This run uses the IHP SG13G2 PDK with a modified .lib file. The gates' delay, capacitance and power values were changed, so the results differ from those of the original IHP SG13G2. The other PDK files (.lef, .gds, wire RC) are unchanged.

## config.mk

```make
export PLATFORM = ihp-sg13g2
export DESIGN_NAME = mem_port_arbiter
export DESIGN_NICKNAME = d
export VERILOG_FILES = /design/src/rtl/mem_port_arbiter.sv
export SDC_FILE = /design/constraint.sdc
export NUM_CORES = 1
export LEC_CHECK = 0
export BUFFER_PORTS_ARGS = -buffer_cell sg13g2_buf_2
export CORE_UTILIZATION = 30
export DETAILED_ROUTE_END_ITERATION = 12
export LIB_FILES = /design/modified/sg13g2_stdcell_typ_1p20V_25C.lib
export PLACE_DENSITY_LB_ADDON = 0.1
export SKIP_CTS_REPAIR_TIMING = 1
export SYNTH_ARGS = -nofsm -noshare
export SYNTH_HDL_FRONTEND = slang
export SYNTH_SLANG_ARGS = --single-unit
```

## constraint.sdc

```tcl
create_clock -name clk -period 0.8 [get_ports clk]
set_clock_uncertainty 0.15 [all_clocks]
set_input_delay 0.12 -clock clk [delete_from_list [all_inputs] [get_ports clk]]
set_output_delay 0.12 -clock clk [all_outputs]
set_load 0.02 [all_outputs]
```

## src/rtl/mem_port_arbiter.sv

```systemverilog
// mem_port_arbiter: shares one single-port synchronous RAM between instruction fetch and data load/store.
//
// Ports
//   clk, rst_n                      clock (rising edge), asynchronous active-low reset
//   if_req/if_addr                  fetch read request, held until if_gnt
//   if_gnt/if_rvalid/if_rdata       fetch grant, read-data strobe, read data
//   dm_req/dm_read_wrn/dm_addr/
//   dm_wdata                        data request (1 = load, 0 = store), held until dm_gnt
//   dm_gnt/dm_rvalid/dm_rdata       data grant, load-data strobe, load data
//   mem_en/mem_read_wrn/mem_addr/
//   mem_wdata/mem_rdata             RAM access strobe, direction, address, write data, read data
//   cpu_stall                       pipeline must hold this cycle
module mem_port_arbiter #(
    parameter int ADDR_W       = 16,
    parameter int DATA_W       = 32,
    parameter int RD_LATENCY   = 1,
    parameter int STARVE_LIMIT = 4
) (
    input  logic              clk,
    input  logic              rst_n,
    input  logic              if_req,
    input  logic [ADDR_W-1:0] if_addr,
    output logic              if_gnt,
    output logic              if_rvalid,
    output logic [DATA_W-1:0] if_rdata,
    input  logic              dm_req,
    input  logic              dm_read_wrn,
    input  logic [ADDR_W-1:0] dm_addr,
    input  logic [DATA_W-1:0] dm_wdata,
    output logic              dm_gnt,
    output logic              dm_rvalid,
    output logic [DATA_W-1:0] dm_rdata,
    output logic              mem_en,
    output logic              mem_read_wrn,
    output logic [ADDR_W-1:0] mem_addr,
    output logic [DATA_W-1:0] mem_wdata,
    input  logic [DATA_W-1:0] mem_rdata,
    output logic              cpu_stall
);

    typedef enum logic {IDLE, RD_WAIT} state_t;
    typedef enum logic [1:0] {OWN_NONE, OWN_IF, OWN_DM} owner_t;

    state_t     state_q, state_d;
    owner_t     owner_q, owner_d;
    logic [2:0] lat_cnt_q, lat_cnt_d;
    logic [3:0] dm_streak_q, dm_streak_d;
    logic       idle, starved, rd_done;

    always_comb begin
        // Grants are gated by rst_n so every output sits at its reset value while reset is held.
        idle         = rst_n && state_q == IDLE;
        starved      = dm_streak_q == 4'(STARVE_LIMIT);
        if_gnt       = idle && if_req && (starved || !dm_req);
        dm_gnt       = idle && dm_req && !(if_req && starved);
        rd_done      = state_q == RD_WAIT && lat_cnt_q == 3'(RD_LATENCY);
        if_rvalid    = rd_done && owner_q == OWN_IF;
        dm_rvalid    = rd_done && owner_q == OWN_DM;
        if_rdata     = if_rvalid ? mem_rdata : '0;
        dm_rdata     = dm_rvalid ? mem_rdata : '0;
        mem_en       = if_gnt || dm_gnt;
        mem_read_wrn = dm_gnt ? dm_read_wrn : 1'b1;
        mem_addr     = if_gnt ? if_addr : dm_gnt ? dm_addr : '0;
        mem_wdata    = dm_gnt ? dm_wdata : '0;
        cpu_stall    = rst_n && ((if_req && !if_gnt) || (dm_req && !dm_gnt) ||
                                 (state_q == RD_WAIT && !rd_done));
        state_d      = state_q;
        owner_d      = owner_q;
        lat_cnt_d    = lat_cnt_q;
        if (state_q == RD_WAIT) begin
            state_d   = rd_done ? IDLE : RD_WAIT;
            owner_d   = rd_done ? OWN_NONE : owner_q;
            lat_cnt_d = rd_done ? 3'd0 : lat_cnt_q + 3'd1;
        end else if (if_gnt || (dm_gnt && dm_read_wrn)) begin
            // Stores complete in the grant cycle; only reads wait for the RAM.
            state_d   = RD_WAIT;
            owner_d   = if_gnt ? OWN_IF : OWN_DM;
            lat_cnt_d = 3'd1;
        end
        // The streak only matters while fetch is waiting, so it restarts whenever fetch is idle or served.
        dm_streak_d = (!if_req || if_gnt) ? 4'd0 :
                      (dm_gnt && !starved) ? dm_streak_q + 4'd1 : dm_streak_q;
    end

    always_ff @(posedge clk or negedge rst_n) begin
        if (!rst_n) begin
            state_q     <= IDLE;
            owner_q     <= OWN_NONE;
            lat_cnt_q   <= '0;
            dm_streak_q <= '0;
        end else begin
            state_q     <= state_d;
            owner_q     <= owner_d;
            lat_cnt_q   <= lat_cnt_d;
            dm_streak_q <= dm_streak_d;
        end
    end

endmodule

```

## ihp-sg13g2_excerpts/config.mk

```make
# Some lines of ihp-sg13g2/config.mk
# The design's config.mk overrides what is set with ?=.
export DONT_USE_CELLS += \
sg13g2_lgcp_1 \
sg13g2_sighold \
sg13g2_slgcp_1 \
sg13g2_dfrbp_2
export CORE_MARGIN ?= 17.5
export PLACE_DENSITY ?= 0.65
export MIN_ROUTING_LAYER    ?= Metal2
export MAX_ROUTING_LAYER    ?= Metal5
```

## ihp-sg13g2_excerpts/tech.lef

```lef
# Some lines of ihp-sg13g2/lef/sg13g2_tech.lef
LAYER Metal2
  TYPE ROUTING ;
  DIRECTION VERTICAL ;
  PITCH 0.48 ;
  WIDTH 0.20 ;
END Metal2
LAYER Metal3
  TYPE ROUTING ;
  DIRECTION HORIZONTAL ;
  PITCH 0.42 ;
  WIDTH 0.20 ;
END Metal3
LAYER Metal4
  TYPE ROUTING ;
  DIRECTION VERTICAL ;
  PITCH 0.48 ;
  WIDTH 0.20 ;
END Metal4
LAYER Metal5
  TYPE ROUTING ;
  DIRECTION HORIZONTAL ;
  PITCH 0.42 ;
  WIDTH 0.20 ;
END Metal5
# Some lines of ihp-sg13g2/lef/sg13g2_stdcell.lef
SITE CoreSite
  CLASS CORE ;
  SIZE 0.48 BY 3.78 ;
END CoreSite
```

## ihp-sg13g2_excerpts/setRC.tcl

```tcl
# Some lines of ihp-sg13g2/setRC.tcl
# kohm/um and pF/um, for estimates until the routed wires are extracted.
set_layer_rc -layer Metal2 -resistance 2.53519E-03 -capacitance 1.69121E-04
set_layer_rc -layer Metal3 -resistance 1.54329E-03 -capacitance 1.82832E-04
set_layer_rc -layer Metal4 -resistance 6.31424E-04 -capacitance 1.66454E-04
set_layer_rc -layer Metal5 -resistance 6.84051E-04 -capacitance 8.57431E-05
set_wire_rc -signal -resistance 2.07259E-03 -capacitance 1.73072E-04
set_wire_rc -clock -resistance 2.48603E-03 -capacitance 1.44812E-04
```

## ihp-sg13g2_excerpts/modified/cells.lib

```liberty
/* modified .lib (not the original values) */
/* Excerpt of the modified library that the flow read. It holds, for a selection of cell families,
   the type with the most instances after synthesis of run 1. Some cells of the worst setup path
   after layout of run 1 are included. Delay tables are given for some arcs of that path, cut to the
   rows and columns near its slews and loads. Further tables are examples, with their first few
   index points only. Other cells, attributes and tables are omitted. */
/* /design/modified/sg13g2_stdcell_typ_1p20V_25C.lib (modified) */
library (sg13g2_stdcell_typ_1p20V_25C) {
  delay_model : table_lookup;
  capacitive_load_unit (1,pf);
  leakage_power_unit : "1pW";
  time_unit : "1ns";
  voltage_unit : "1V";
  nom_voltage : 1.2;
  power_lut_template (POWER_7x7ds1) {
    variable_1 : input_transition_time;
    variable_2 : total_output_net_capacitance;
  }
  lu_table_template (TIMING_DELAY_7x7ds1) {
    variable_1 : input_net_transition;
    variable_2 : total_output_net_capacitance;
  }
  power_lut_template (passive_POWER_7x1ds1) {
    variable_1 : input_transition_time;
  }
  cell (sg13g2_a21oi_1) {
    area : 9.072;
    cell_leakage_power : 99.595;
    pin (Y) {
      direction : "output";
      function : "!((A1*A2)+B1)";
      timing () {
        related_pin : "A1";
        timing_sense : negative_unate;
        timing_type : combinational;
        cell_rise (TIMING_DELAY_7x7ds1) {
          index_1 ("0.0186, 0.0966");
          index_2 ("0.001, 0.0234");
          values ( \
            "0.0417501, 0.159046", \
            "0.0646565, 0.187934" \
          );
        }
      }
    }
    pin (A1) {
      direction : "input";
      capacitance : 0.00277281;
    }
    pin (A2) {
      direction : "input";
      capacitance : 0.00280553;
    }
    pin (B1) {
      direction : "input";
      capacitance : 0.00264803;
    }
  }
  cell (sg13g2_and2_1) {
    area : 9.072;
    cell_leakage_power : 97.7031;
    pin (X) {
      direction : "output";
      function : "(A*B)";
      internal_power () {
        related_pin : "B";
        rise_power (POWER_7x7ds1) {
          index_1 ("0.0186, 0.0966, 0.174");
          index_2 ("0.001, 0.0234, 0.039");
          values ( \
            "0.00437045, 0.00459555, 0.00459687", \
            "0.00423257, 0.00443407, 0.00448795", \
            "0.00420745, 0.00437542, 0.00439486" \
          );
        }
      }
    }
    pin (A) {
      direction : "input";
      capacitance : 0.00246628;
    }
    pin (B) {
      direction : "input";
      capacitance : 0.00246004;
    }
  }
  cell (sg13g2_and2_2) {
    area : 10.8864;
    pin (X) {
      direction : "output";
      function : "(A*B)";
      timing () {
        related_pin : "B";
        timing_sense : positive_unate;
        timing_type : combinational;
        cell_fall (TIMING_DELAY_7x7ds1) {
          index_1 ("0.0186, 0.0966");
          index_2 ("0.001, 0.0468, 0.078");
          values ( \
            "0.075242, 0.140563, 0.176455", \
            "0.115287, 0.181485, 0.217414" \
          );
        }
      }
    }
    pin (A) {
      direction : "input";
      capacitance : 0.00246248;
    }
    pin (B) {
      direction : "input";
      capacitance : 0.00247662;
    }
  }
  cell (sg13g2_buf_2) {
    area : 9.072;
    cell_leakage_power : 170.652;
    pin (X) {
      direction : "output";
      function : "A";
      timing () {
        related_pin : "A";
        timing_sense : positive_unate;
        timing_type : combinational;
        cell_fall (TIMING_DELAY_7x7ds1) {
          index_1 ("0.0186, 0.0966");
          index_2 ("0.001, 0.0468");
          values ( \
            "0.0354077, 0.0710894", \
            "0.0564506, 0.0928864" \
          );
        }
      }
    }
    pin (A) {
      direction : "input";
      capacitance : 0.00337885;
    }
  }
  cell (sg13g2_buf_8) {
    area : 23.5872;
    pin (X) {
      direction : "output";
      function : "A";
      timing () {
        related_pin : "A";
        timing_sense : positive_unate;
        timing_type : combinational;
        cell_fall (TIMING_DELAY_7x7ds1) {
          index_1 ("0.0186, 0.0966");
          index_2 ("0.001, 0.1872");
          values ( \
            "0.0365637, 0.0745787", \
            "0.0581148, 0.0968316" \
          );
        }
      }
    }
    pin (A) {
      direction : "input";
      capacitance : 0.0110499;
    }
  }
  cell (sg13g2_dfrbpq_1) {
    area : 48.9888;
    cell_leakage_power : 321.625;
    pin (Q) {
      direction : "output";
      function : "IQ";
    }
    pin (CLK) {
      direction : "input";
      capacitance : 0.00307434;
      internal_power () {
        rise_power (passive_POWER_7x1ds1) {
          index_1 ("0.0186, 0.0966");
          values ( \
            "0.00916884, 0.00884821" \
          );
        }
      }
    }
    pin (D) {
      direction : "input";
      capacitance : 0.00157578;
    }
    pin (RESET_B) {
      direction : "input";
      capacitance : 0.00564619;
    }
    ff (IQ,IQN) {
      clear : "RESET_B'";
      clocked_on : "CLK";
      next_state : "D";
    }
  }
  cell (sg13g2_dfrbpq_2) {
    area : 50.8032;
    pin (Q) {
      direction : "output";
      function : "IQ";
      timing () {
        related_pin : "CLK";
        timing_sense : non_unate;
        timing_type : rising_edge;
        cell_rise (TIMING_DELAY_7x7ds1) {
          index_1 ("0.0186, 0.0966, 0.174");
          index_2 ("0.001, 0.0468, 0.078");
          values ( \
            "0.100487, 0.143547, 0.169682", \
            "0.123017, 0.166071, 0.192187", \
            "0.138429, 0.181474, 0.207565" \
          );
        }
      }
    }
    pin (CLK) {
      direction : "input";
      capacitance : 0.00308476;
    }
    pin (D) {
      direction : "input";
      capacitance : 0.00157984;
    }
    pin (RESET_B) {
      direction : "input";
      capacitance : 0.0056951;
    }
    ff (IQ,IQN) {
      clear : "RESET_B'";
      clocked_on : "CLK";
      next_state : "D";
    }
  }
  cell (sg13g2_inv_1) {
    area : 5.4432;
    cell_leakage_power : 61.7431;
    pin (Y) {
      direction : "output";
      function : "!(A)";
      timing () {
        related_pin : "A";
        timing_sense : negative_unate;
        timing_type : combinational;
        cell_rise (TIMING_DELAY_7x7ds1) {
          index_1 ("0.0186, 0.0966, 0.174");
          index_2 ("0.001, 0.0234, 0.039");
          values ( \
            "0.0180969, 0.0747093, 0.112761", \
            "0.0350534, 0.112094, 0.151661", \
            "0.0435242, 0.141706, 0.185889" \
          );
        }
      }
    }
    pin (A) {
      direction : "input";
      capacitance : 0.00361299;
    }
  }
  cell (sg13g2_mux2_1) {
    area : 18.144;
    cell_leakage_power : 172.437;
    pin (X) {
      direction : "output";
      function : "(!S*A0)+(S*A1)";
      timing () {
        related_pin : "A0";
        timing_sense : positive_unate;
        timing_type : combinational;
        cell_rise (TIMING_DELAY_7x7ds1) {
          index_1 ("0.0186, 0.0966");
          index_2 ("0.001, 0.0234, 0.039");
          values ( \
            "0.0730967, 0.138437, 0.179507", \
            "0.105955, 0.171603, 0.212762" \
          );
        }
      }
    }
    pin (A0) {
      direction : "input";
      capacitance : 0.00291958;
    }
    pin (A1) {
      direction : "input";
      capacitance : 0.00302884;
    }
    pin (S) {
      direction : "input";
      capacitance : 0.00530283;
    }
  }
  cell (sg13g2_nand3_1) {
    area : 9.072;
    cell_leakage_power : 79.3382;
    pin (Y) {
      direction : "output";
      function : "!(A*B*C)";
      timing () {
        related_pin : "A";
        timing_sense : negative_unate;
        timing_type : combinational;
        cell_fall (TIMING_DELAY_7x7ds1) {
          index_1 ("0.0186, 0.0966, 0.174");
          index_2 ("0.001, 0.0234");
          values ( \
            "0.0281149, 0.115356", \
            "0.0444292, 0.138932", \
            "0.0548052, 0.161491" \
          );
        }
      }
    }
    pin (A) {
      direction : "input";
      capacitance : 0.00299496;
    }
    pin (B) {
      direction : "input";
      capacitance : 0.00312987;
    }
    pin (C) {
      direction : "input";
      capacitance : 0.00309834;
    }
  }
  cell (sg13g2_nor2_1) {
    area : 7.2576;
    cell_leakage_power : 58.8757;
    pin (Y) {
      direction : "output";
      function : "!(A+B)";
    }
    pin (A) {
      direction : "input";
      capacitance : 0.00364882;
    }
    pin (B) {
      direction : "input";
      capacitance : 0.00350287;
    }
  }
  cell (sg13g2_nor2b_2) {
    area : 12.7008;
    pin (Y) {
      direction : "output";
      function : "!(A+!B_N)";
      timing () {
        related_pin : "B_N";
        timing_sense : positive_unate;
        timing_type : combinational;
        cell_rise (TIMING_DELAY_7x7ds1) {
          index_1 ("0.0186, 0.0966");
          index_2 ("0.001, 0.0468");
          values ( \
            "0.058918, 0.160487", \
            "0.087438, 0.189095" \
          );
        }
      }
    }
    pin (A) {
      direction : "input";
      capacitance : 0.00680598;
    }
    pin (B_N) {
      direction : "input";
      capacitance : 0.00321656;
    }
  }
  cell (sg13g2_o21ai_1) {
    area : 9.072;
    cell_leakage_power : 143.103;
    pin (Y) {
      direction : "output";
      function : "!((A1+A2)*B1)";
      timing () {
        related_pin : "A1";
        timing_sense : negative_unate;
        timing_type : combinational;
        cell_rise (TIMING_DELAY_7x7ds1) {
          index_1 ("0.0186, 0.0966, 0.174");
          index_2 ("0.001, 0.0234, 0.039");
          values ( \
            "0.0588205, 0.196792, 0.291266", \
            "0.0839065, 0.225308, 0.320031", \
            "0.100218, 0.249713, 0.344783" \
          );
        }
      }
      internal_power () {
        related_pin : "B1";
        rise_power (POWER_7x7ds1) {
          index_1 ("0.0186, 0.0966");
          index_2 ("0.001, 0.0234, 0.039");
          values ( \
            "0.00136365, 0.00177718, 0.00177104", \
            "0.00124016, 0.00158713, 0.0016185" \
          );
        }
      }
    }
    pin (A1) {
      direction : "input";
      capacitance : 0.00320297;
    }
    pin (A2) {
      direction : "input";
      capacitance : 0.00317357;
    }
    pin (B1) {
      direction : "input";
      capacitance : 0.00304915;
    }
  }
  cell (sg13g2_xor2_1) {
    area : 14.5152;
    cell_leakage_power : 118.283;
    pin (X) {
      direction : "output";
      function : "(A^B)";
      timing () {
        related_pin : "A";
        timing_sense : non_unate;
        timing_type : combinational;
        cell_rise (TIMING_DELAY_7x7ds1) {
          index_1 ("0.0186, 0.0966");
          index_2 ("0.001, 0.0234, 0.039");
          values ( \
            "0.0399338, 0.129654, 0.191102", \
            "0.0593909, 0.152162, 0.21381" \
          );
        }
      }
    }
    pin (A) {
      direction : "input";
      capacitance : 0.00563036;
    }
    pin (B) {
      direction : "input";
      capacitance : 0.0050329;
    }
  }
}
```

# results with the modified .lib
## The excerpt's cells in the synthesized netlist of run 1

Instances and area:

| cell | count | area (sq um) |
|---|---|---|
| and2_1 | 100 | 907.2 |
| o21ai_1 | 27 | 244.9 |
| inv_1 | 22 | 119.8 |
| nand3_1 | 21 | 190.5 |
| dfrbpq_1 | 10 | 489.9 |
| buf_2 | 8 | 72.6 |
| nor2_1 | 6 | 43.5 |
| a21oi_1 | 5 | 45.4 |
| buf_8 | 3 | 70.8 |
| mux2_1 | 1 | 18.1 |
| xor2_1 | 1 | 14.5 |
| nor2b_2 | 1 | 12.7 |
| other types (14) | 31 | 330.1 |
| total | 236 | 2560.0 |

## Worst setup path after layout of run 1, arc by arc

With extracted wires. A load is pins plus wire; the timer also models wire resistance, so a delay can differ from the table's value at that load.

- Kind: reg2out
- Launch clock arrival: 0.0978 ns

Arcs:

| cell | pins | edge in and out | wire delay to the input (ns) | input slew (ns) | load (pF) | arc delay (ns) |
|---|---|---|---|---|---|---|
| dfrbpq_2 | CLK->Q | rise->rise | 0.0000 | 0.0261 | 0.0070 | 0.1083 |
| nor2b_2 | B_N->Y | rise->rise | 0.0000 | 0.0178 | 0.0149 | 0.0894 |
| nand3_1 | A->Y | rise->fall | 0.0001 | 0.0578 | 0.0079 | 0.0644 |
| and2_2 | B->X | fall->fall | 0.0001 | 0.0582 | 0.0249 | 0.1296 |
| buf_8 | A->X | fall->fall | 0.0003 | 0.0533 | 0.0441 | 0.0548 |
| buf_8 | A->X | fall->fall | 0.0005 | 0.0185 | 0.0287 | 0.0420 |
| and2_2 | B->X | fall->fall | 0.0004 | 0.0149 | 0.0119 | 0.0888 |
| buf_2 | A->X | fall->fall | 0.0002 | 0.0332 | 0.0240 | 0.0570 |

- Arrival: 0.7342 ns
- Data required time: 0.5300 ns
- Slack: -0.2042 ns

# results with the modified .lib
==> results.py, run 1 <==
metrics = {
    "layout": {
        "seq_area_sq_um": 497.1,
        "design.final.nets": 612,
        "fillers": 408,
        "stdcell_count": 510,
        "stdcell_area_sq_um": 5946,
        "drive_above_1_share": 0.7020,
        "insertedDiodeCount": 0,
        "area_growth_syn_to_layout_pct": 132.2,
        "multi_input_area_sq_um": 1960,
    },
    "sta": {
        "fin_setup_tns_ps": -20060,
        "worstMarginPinSlew_ps": 120.6,
        "rsz0062_at_grt": "true",
        "fmax_mhz": 995.8,
        "fin_crit_ps": 1004,
        "hold_viol_final": 0,
        "drv_fanout": 0,
        "fin_ws_ps": -204.2,
        "setup_violations": 118,
        "slew_violations": 0,
        "layout_worst_path_cycle_share": 1.255,
        "relSlewSlack": 0.9519,
    },
    "place": {
        "placed_area_sq_um": 5035,
        "dpl.cell_count": 494,
        "dp_hpwl_mm": 11.03,
        "gp_congestion": 0.5797,
        "io_buffers": 219,
    },
    "routing": {
        "drc_errors": 0,
        "dr_wl_metal3_mm": 6.168,
        "viasPerCell": 5.033,
        "vias": 2567,
        "ant_nets": 0,
        "drt-total-wl_mm": 13.92,
        "drt_iter0_markers": 198,
        "routedLengthmetal2_mm": 7.356,
        "wl_metal4_microns": 390,
        "drtPass1Iterations": 4,
        "wl_per_cell_microns": 27.28,
    },
    "synthesis": {
        "synth.distinct_cells": 26,
        "syn_area_sq_um": 2560,
        "seq_area_frac_synth": 0.1914,
        "synth_fp_nets": 337,
        "synth_seq_cells": 10,
        "yosysWarnings": 1,
        "syn_inst": 236,
        "avgSynthCellArea_sq_um": 10.85,
    },
    "die": {
        "tap_cells": 0,
        "die_x_microns": 127.4,
        "pin_count": 220,
        "start_util": 0.3078,
        "die_height_microns": 127.4,
        "die_area_sq_um": 16230,
        "rows": 24,
        "core_area_sq_um": 8317,
    },
    "global_route": {
        "antenna_found_initial": 0,
        "grt_pass1_vias": 2541,
        "groute.usage.overall": 0.09664,
        "grt_pass1_wl_mm": 17.23,
        "grt_max_degree": 9,
        "grt.overflow.total": 0,
    },
    "critical_path": {
        "worst_ep_arrival_time_ps": 730,
        "crit_path_start_kind": "register",
        "cp_max_fo": 7,
        "critical_path_class": "reg -> out",
        "end_kind": "output pin",
        "required_ps": 530,
    },
    "cts": {
        "cts_sinks": 10,
        "insertion_delay_ps": 100,
        "cts_tree": "done",
        "clock-root-buffer": "buf_4",
        "clk_pin_slew_ps": 30,
        "cts_made_buffers": 3,
        "htree_num_levels": 1,
        "clockBufferDepth": 2,
    },
    "outcome": {
        "status": "finished, violations left",
        "violations": "setup timing",
    },
    "power": {
        "leakage_nw": 173.1,
        "powerDensity_nw_per_um2": 519.8,
        "vdd_drop_max_mv": 5.129,
    },
    "min_path": {
        "hp-class": "in -> reg",
    },
    "flow_run": {
        "cap_violations": 0,
    },
}
[cell usage after synthesis, drive strengths merged]
library cell  count  share of area
a21o              4          0.020
a21oi             5          0.018
a221oi            1         0.0057
a22oi             2         0.0085
and2            100           0.35
and3              1         0.0050
and4              1         0.0057
buf              15          0.070
dfrbpq           10           0.19
inv              22          0.047
mux2              1         0.0071
nand2             3         0.0085
nand2b            6          0.023
nand3            21          0.074
nor2              7          0.021
nor2b             6          0.023
nor3              3          0.016
o21ai            27          0.096
xor2              1         0.0057
[worst max-delay path: stages, from the launching register on]
cell	delay (ps)
dfrbpq_2	110
nor2b_2	90
nand3_1	60
and2_2	130
buf_8	50
buf_8	40
and2_2	90
buf_2	60
[flip-flops by register name (all words and copies together), names as in the netlist]
register / cells
state_q: 1
owner_q: 2
lat_cnt_q: 3
dm_streak_q: 4
[layer usage]
layer	GRT usage	share of wire	vias to the layer above
Metal5	0	0	-
Metal4	0.003546	0.028	0
Metal3	0.1666	0.44	64
Metal2	0.2228	0.53	1196
Metal1	-	-	1307
[layout by cell type (no fill, tap or decap), types with 5 or more instances in the layout]
cell type / n
inv_1: 21
dfrbpq_1: 6
buf_4: 10
and2_1: 9
and2_2: 91
buf_1: 37
nand2b_1: 5
nand3_1: 21
o21ai_1: 27
buf_2: 192
buf_8: 49
[power by group]
group / switching [mW] / internal [mW]
clock: 0.132 / 0.0915
sequential: 0.0589 / 0.750
combinational: 1.22 / 0.839
[per-stage QoR]
step           power [mW]  setup slack [ps]  hold WS [ps]    util
3_5_place_dp        2.490            -122.5         59.65  0.6054
4_1_cts             2.730            -220.4         8.120  0.6115
5_1_grt             3.315            -259.1         20.53  0.7149
6_report            3.091            -204.2         9.471  0.7149
3_3_place_gp        2.469            -106.5         60.49  0.6054
2_1_floorplan       1.782            -114.1         28.21       -
[final cells by class]
cell class	count	area share
Clock buffer	4	0.008544
Inverter	22	0.02228
Multi-Input combinational cell	189	0.3296
Sequential cell	10	0.08361
Timing Repair Buffer	285	0.5560
[cell families (layout without fill, tap and decap cells)]
kind of cell,count (synthesis),count (layout),synth area share
DFF,10,10,0.1914
muxes,1,1,0.007087
AOI/OAI and AO/OA,39,39,0.1474
buffers and inverters,37,311,0.1169
xor gates and xnor gates,1,1,0.005670
and+or+nand+nor,148,148,0.5316
[final timing paths]
path / slack (ps) / end / startpoint / depth (start not counted)
max: -200 / mem_wdata[8] / dm_streak_q[2]$_DFFE_PN0P_ / 7
min: 9 / owner_q[1]$_DFFE_PN0P_ / dm_read_wrn / 3
max reg2reg: 30 / owner_q[0]$_DFFE_PN0P_ / dm_streak_q[2]$_DFFE_PN0P_ / 7
min reg2reg: 70 / dm_streak_q[3]$_DFFE_PN0P_ / dm_streak_q[3]$_DFFE_PN0P_ / 2
max in group asynchronous: 380 / lat_cnt_q[2]$_DFFE_PN0P_ / rst_n / 2
min in group asynchronous: 90 / state_q$_DFF_PN0_ / rst_n / 2
No activity file was read; power rests on OpenSTA's default activity.
==> run 2, diff against run 1 <==
--- a/config.mk
+++ b/config.mk
@@ -6,7 +6,7 @@
 export NUM_CORES = 1
 export LEC_CHECK = 0
 export BUFFER_PORTS_ARGS = -buffer_cell sg13g2_buf_2
-export CORE_UTILIZATION = 30
+export CORE_UTILIZATION = 37
 export DETAILED_ROUTE_END_ITERATION = 12
 export LIB_FILES = /design/modified/sg13g2_stdcell_typ_1p20V_25C.lib
 export PLACE_DENSITY_LB_ADDON = 0.1
==> constraint.sdc (replaced) <==
create_clock -name clk -period 1.2 [get_ports clk]
set_clock_uncertainty 0.15 [all_clocks]
set_input_delay 0.18 -clock clk [delete_from_list [all_inputs] [get_ports clk]]
set_output_delay 0.18 -clock clk [all_outputs]
set_load 0.02 [all_outputs]
# results with the modified .lib
==> run 2 against run 1 <==
  * The flow now finishes without violations
  * Clock power down 43%
  * Global-route usage up 1.6 points
  * Register-to-register slack better by 310 ps
  * Sequential cell count unchanged
  * Clock-buffer cell count down 1
  * Setup slack better by 270 ps
  * Non-clock buffer count down 34
  * Power down 46%
  * Critical path type unchanged
  * Critical endpoint is now mem_wdata[23]
==> results.py, run 2 (same netlist as run 1, synthesis figures left out) <==
metrics = {
    "die": {
        "start_util": 0.3906,
        "die_height_microns": 118.2,
        "rows": 21,
        "tap_cells": 0,
        "die_x_microns": 118.2,
        "pin_count": 220,
        "die_area_sq_um": 13970,
        "core_area_sq_um": 6554,
    },
    "power": {
        "seq_power_share": 0.338,
        "powerDensity_nw_per_um2": 361.1,
        "intPower_uw": 881.3,
        "leakage_nw": 113.2,
        "power.switching_uw": 801.2,
        "power_mw": 1.683,
        "pwr-share-clk": 0.076,
        "pwr-share-comb": 0.587,
        "vdd_drop_max_mv": 3.753,
        "p_sw_frac": 0.4762,
    },
    "cts": {
        "htree_num_levels": 1,
        "cts_tree": "done",
        "clk_pin_slew_ps": 20,
        "cts_sinks": 10,
        "clockBufferDepth": 2,
        "clock-root-buffer": "buf_4",
        "cts_made_buffers": 3,
        "insertion_delay_ps": 100,
    },
    "outcome": {
        "status": "completed",
    },
    "sta": {
        "fmax_mhz": 882.8,
        "hold_viol_final": 0,
        "setup_violations": 0,
        "worstMarginPinSlew_ps": 262.1,
        "slew_violations": 0,
        "fin_crit_ps": 1133,
        "fin_ws_ps": 67.22,
        "fin_setup_tns_ps": 0,
        "layout_worst_path_cycle_share": 0.9440,
        "relSlewSlack": 0.8955,
        "drv_fanout": 0,
    },
    "place": {
        "gp_congestion": 0.6053,
        "dpl.cell_count": 467,
        "dp_hpwl_mm": 10.86,
        "io_buffers": 219,
        "place_ws_ps": 69.09,
    },
    "global_route": {
        "groute.usage.overall": 0.1127,
        "grt_max_degree": 9,
        "antenna_found_initial": 0,
        "grt.overflow.total": 0,
        "grt_pass1_vias": 2334,
        "grt_pass1_wl_mm": 17.55,
    },
    "layout": {
        "finalCoreUtilization": 0.7110,
        "reg.largest.list": "dm_streak_q: 4 flops, lat_cnt_q: 3 flops, owner_q: 2 flops",
        "regMostFlops": "dm_streak_q",
        "drive_above_1_share": 0.4947,
        "area_growth_syn_to_layout_pct": 82.00,
        "largest_reg_flops": 4,
        "design.final.nets": 578,
        "layout_commonest_cell": "buf_2",
        "insertedDiodeCount": 0,
        "final_cell_mix": "buf_2, and2_1, o21ai_1",
        "stdcell_count": 475,
    },
    "flow_run": {
        "cap_violations": 0,
    },
    "critical_path": {
        "crit_path_start_kind": "register",
        "worst_ep_arrival_time_ps": 800,
        "critical_path_class": "reg -> out",
        "end_kind": "output pin",
        "cp_max_fo": 8,
        "required_ps": 870,
    },
    "routing": {
        "viasPerCell": 4.987,
        "drt_iter0_markers": 114,
        "vias": 2369,
        "ant_nets": 0,
        "drc_errors": 0,
        "wl_per_cell_microns": 25.44,
        "drt-total-wl_mm": 12.09,
        "drtPass1Iterations": 4,
    },
    "min_path": {
        "hp-class": "reg -> reg",
    },
}
[run 2: cell types whose count changed in the layout (fill, tap and decap cells not counted), sizes merged]
cell / delta
buf: -35
[run 2: critical path: stages (launching register included)]
cell and delay (ps):
dfrbpq_1 140, nor2_1 90, nand3_1 60, buf_2 60, and2_1 80, buf_2 60
buf_1 80, and2_1 90, buf_2 60
[run 2: power groups by stage]
| stage | logic [mW] | clock network (mW) | registers (mW) |
|---|---|---|---|
| 6_report | 0.987 | 0.127 | 0.568 |
| 3_3_place_gp | 0.953 | 0 | 0.563 |
| 4_1_cts | 0.972 | 0.135 | 0.565 |
| 5_1_grt | 1.09 | 0.151 | 0.581 |
| 3_5_place_dp | 0.968 | 0 | 0.567 |
| 2_1_floorplan | 0.594 | 0 | 0.559 |
[run 2: final timing paths]
path                            cells past startpoint  slack (ps)                         end                       start
worst max-delay path                                8          70               mem_wdata[23]  dm_streak_q[0]$_DFFE_PN0P_
worst min-delay path                                2          60  dm_streak_q[3]$_DFFE_PN0P_  dm_streak_q[3]$_DFFE_PN0P_
worst max register to register                      4         340    lat_cnt_q[0]$_DFFE_PN0P_  dm_streak_q[0]$_DFFE_PN0P_
worst min register to register                      2          60  dm_streak_q[3]$_DFFE_PN0P_  dm_streak_q[3]$_DFFE_PN0P_
max in group asynchronous                           3         620    lat_cnt_q[0]$_DFFE_PN0P_                       rst_n
min in group asynchronous                           2         130  dm_streak_q[3]$_DFFE_PN0P_                       rst_n
[run 2: layer usage]
metal	routed length, microns	vias to the layer above	GRT usage
Metal1	-	1233	-
Metal2	6035	1086	0.2686
Metal3	5713	50	0.1882
Metal4	336	0	0.003740
Metal5	0	-	0
[run 2: cell type report]
cell class	count	area, sq um
fill	373	1894
clock buffer	3	43.55
multi-input combinational	189	1774
inverter	22	121.6
timing repair buffer	251	2230
sequential	10	489.9
[run 2: per-stage QoR]
stage	hold WS (ps)	area [sq um]
floorplan	44.81	2560
global placement	57.81	4567
detailed placement	63.19	4567
CTS	65.93	4610
global route	74.92	4659
finish	64.01	4659
==> run 3, diff against run 2 <==
--- a/config.mk
+++ b/config.mk
@@ -6,7 +6,8 @@
 export NUM_CORES = 1
 export LEC_CHECK = 0
 export BUFFER_PORTS_ARGS = -buffer_cell sg13g2_buf_2
-export CORE_UTILIZATION = 37
+export CORE_UTILIZATION = 38
+export CTS_BUF_LIST = sg13g2_buf_4 sg13g2_buf_8
 export DETAILED_ROUTE_END_ITERATION = 12
 export LIB_FILES = /design/modified/sg13g2_stdcell_typ_1p20V_25C.lib
 export PLACE_DENSITY_LB_ADDON = 0.1
# results with the modified .lib
==> run 3 against run 2 <==
  * Utilization is 1.8 points higher
  * Critical path depth stayed put
  * Setup slack better by 5.0 ps
  * Hold slack better by 5.8 ps
  * Non-clock buffer count is 4 higher
  * First-iteration DRC count is 13% lower
  * Routed wire length is 9.9% lower
  * Sequential power hardly changed
  * Critical path type unchanged
==> results.py, run 3 (same netlist as run 1, synthesis figures left out) <==
metrics = {
    "place": {
        "place_ws_ps": 47.77,
        "gp_congestion": 0.6042,
        "dpl.cell_count": 471,
        "io_buffers": 219,
        "dp_hpwl_mm": 9.832,
    },
    "routing": {
        "viasPerCell": 4.666,
        "wl_metal4_microns": 68,
        "drt_iter0_markers": 99,
        "dr_wl_metal3_mm": 5.208,
        "drt-total-wl_mm": 10.89,
        "drc_errors": 0,
        "routedLengthmetal2_mm": 5.616,
        "drtPass1Iterations": 4,
        "ant_nets": 0,
        "wl_per_cell_microns": 22.74,
        "vias": 2235,
    },
    "cts": {
        "insertion_delay_ps": 90,
        "cts_tree": "done",
        "cts_sinks": 10,
        "clk_pin_slew_ps": 20,
        "cts_made_buffers": 3,
        "clock-root-buffer": "buf_4",
        "htree_num_levels": 1,
        "clockBufferDepth": 2,
    },
    "global_route": {
        "grt_max_degree": 9,
        "grt_pass1_wl_mm": 15.67,
        "groute.usage.overall": 0.1019,
        "grt_pass1_vias": 2180,
        "use_metal4": 0,
        "antenna_found_initial": 0,
        "metal3_usage": 0.1707,
        "grt.overflow.total": 0,
        "use_metal2": 0.2461,
        "top_usage_layer": "Metal2",
    },
    "layout": {
        "insertedDiodeCount": 0,
        "design.final.nets": 582,
        "largest_reg_flops": 4,
        "reg.largest.list": "dm_streak_q: 4 flops, lat_cnt_q: 3 flops, owner_q: 2 flops",
        "layout_commonest_cell": "buf_2",
        "regMostFlops": "dm_streak_q",
        "final_cell_mix": "buf_2, and2_1, o21ai_1, buf_1",
        "stdcell_count": 479,
        "area_growth_syn_to_layout_pct": 84.48,
        "drive_above_1_share": 0.4990,
    },
    "critical_path": {
        "cp_max_fo": 8,
        "critical_path_class": "reg -> out",
        "worst_ep_arrival_time_ps": 800,
        "required_ps": 870,
        "crit_path_start_kind": "register",
        "regToRegSetupSlack_ps": 320,
        "end_kind": "output pin",
    },
    "die": {
        "tap_cells": 0,
        "die_x_microns": 117.1,
        "die_height_microns": 117.1,
        "core_area_sq_um": 6477,
        "die_area_sq_um": 13710,
        "pin_count": 220,
        "start_util": 0.3952,
        "rows": 21,
    },
    "power": {
        "leakage_nw": 108.4,
        "powerDensity_nw_per_um2": 356.1,
        "power_mw": 1.682,
        "vdd_drop_max_mv": 6.829,
    },
    "min_path": {
        "hp-class": "reg -> reg",
    },
    "sta": {
        "hold_viol_final": 0,
        "worstMarginPinSlew_ps": 294.8,
        "fin_ws_ps": 72.20,
        "fin_crit_ps": 1128,
        "fmax_mhz": 886.7,
        "slew_violations": 0,
        "fin_setup_tns_ps": 0,
        "whs_ps": 69.76,
        "drv_fanout": 0,
        "layout_worst_path_cycle_share": 0.9398,
        "setup_violations": 0,
        "relSlewSlack": 0.8824,
    },
    "flow_run": {
        "cap_violations": 0,
    },
    "outcome": {
        "status": "completed",
    },
}
[run 3: cell types whose count changed in the layout (fill, tap and decap cells not counted)]
cell / delta
buf_8: +1
nor2_1: -1
buf_1: +1
nor2_2: +1
buf_4: +2
[run 3: final timing paths]
path,from,to,cells after the start
min in group asynchronous,rst_n,dm_streak_q[1]$_DFFE_PN0P_,2
max,lat_cnt_q[1]$_DFFE_PN0P_,dm_rdata[10],8
min reg2reg,lat_cnt_q[2]$_DFFE_PN0P_,lat_cnt_q[2]$_DFFE_PN0P_,2
min,lat_cnt_q[2]$_DFFE_PN0P_,lat_cnt_q[2]$_DFFE_PN0P_,2
max in group asynchronous,rst_n,owner_q[0]$_DFFE_PN0P_,3
max reg2reg,dm_streak_q[0]$_DFFE_PN0P_,owner_q[1]$_DFFE_PN0P_,4
[run 3: area by class of cell]
cell class	instances	area, sq um
flip-flops and latches	10	489.9
clock buffers	3	43.55
fillers	368	1755
repair buffers	255	2290
inverters	22	121.6
multi-input cells	189	1778
[run 3: worst max-delay path, cell delays in order (launching register included)]
cell and delay, ps:
dfrbpq_1 130, nor2_2 70, nand3_1 50, buf_2 50, nor3_2 100, buf_1 90, buf_2 70, and2_1 100
buf_2 60
[run 3: power by group]
group	total (mW)	switching [mW]	internal, mW
clock	0.125	0.0695	0.0551
combinational	0.990	0.647	0.343
sequential	0.568	0.0736	0.494
total	1.68	0.790	0.892
[run 3: stage by stage]
stage               cell area, sq um  utilization
CTS                             4663       0.7199
finish                          4723       0.7291
floorplan                       2560            -
global route                    4723       0.7291
detailed placement              4619       0.7132
global placement                4619       0.7132
[run 3: per-layer routing]
metal / vias to the layer above / share of wire
Metal5: - / 0
Metal4: 0 / 0.0062
Metal3: 19 / 0.48
Metal2: 973 / 0.52
Metal1: 1243 / -
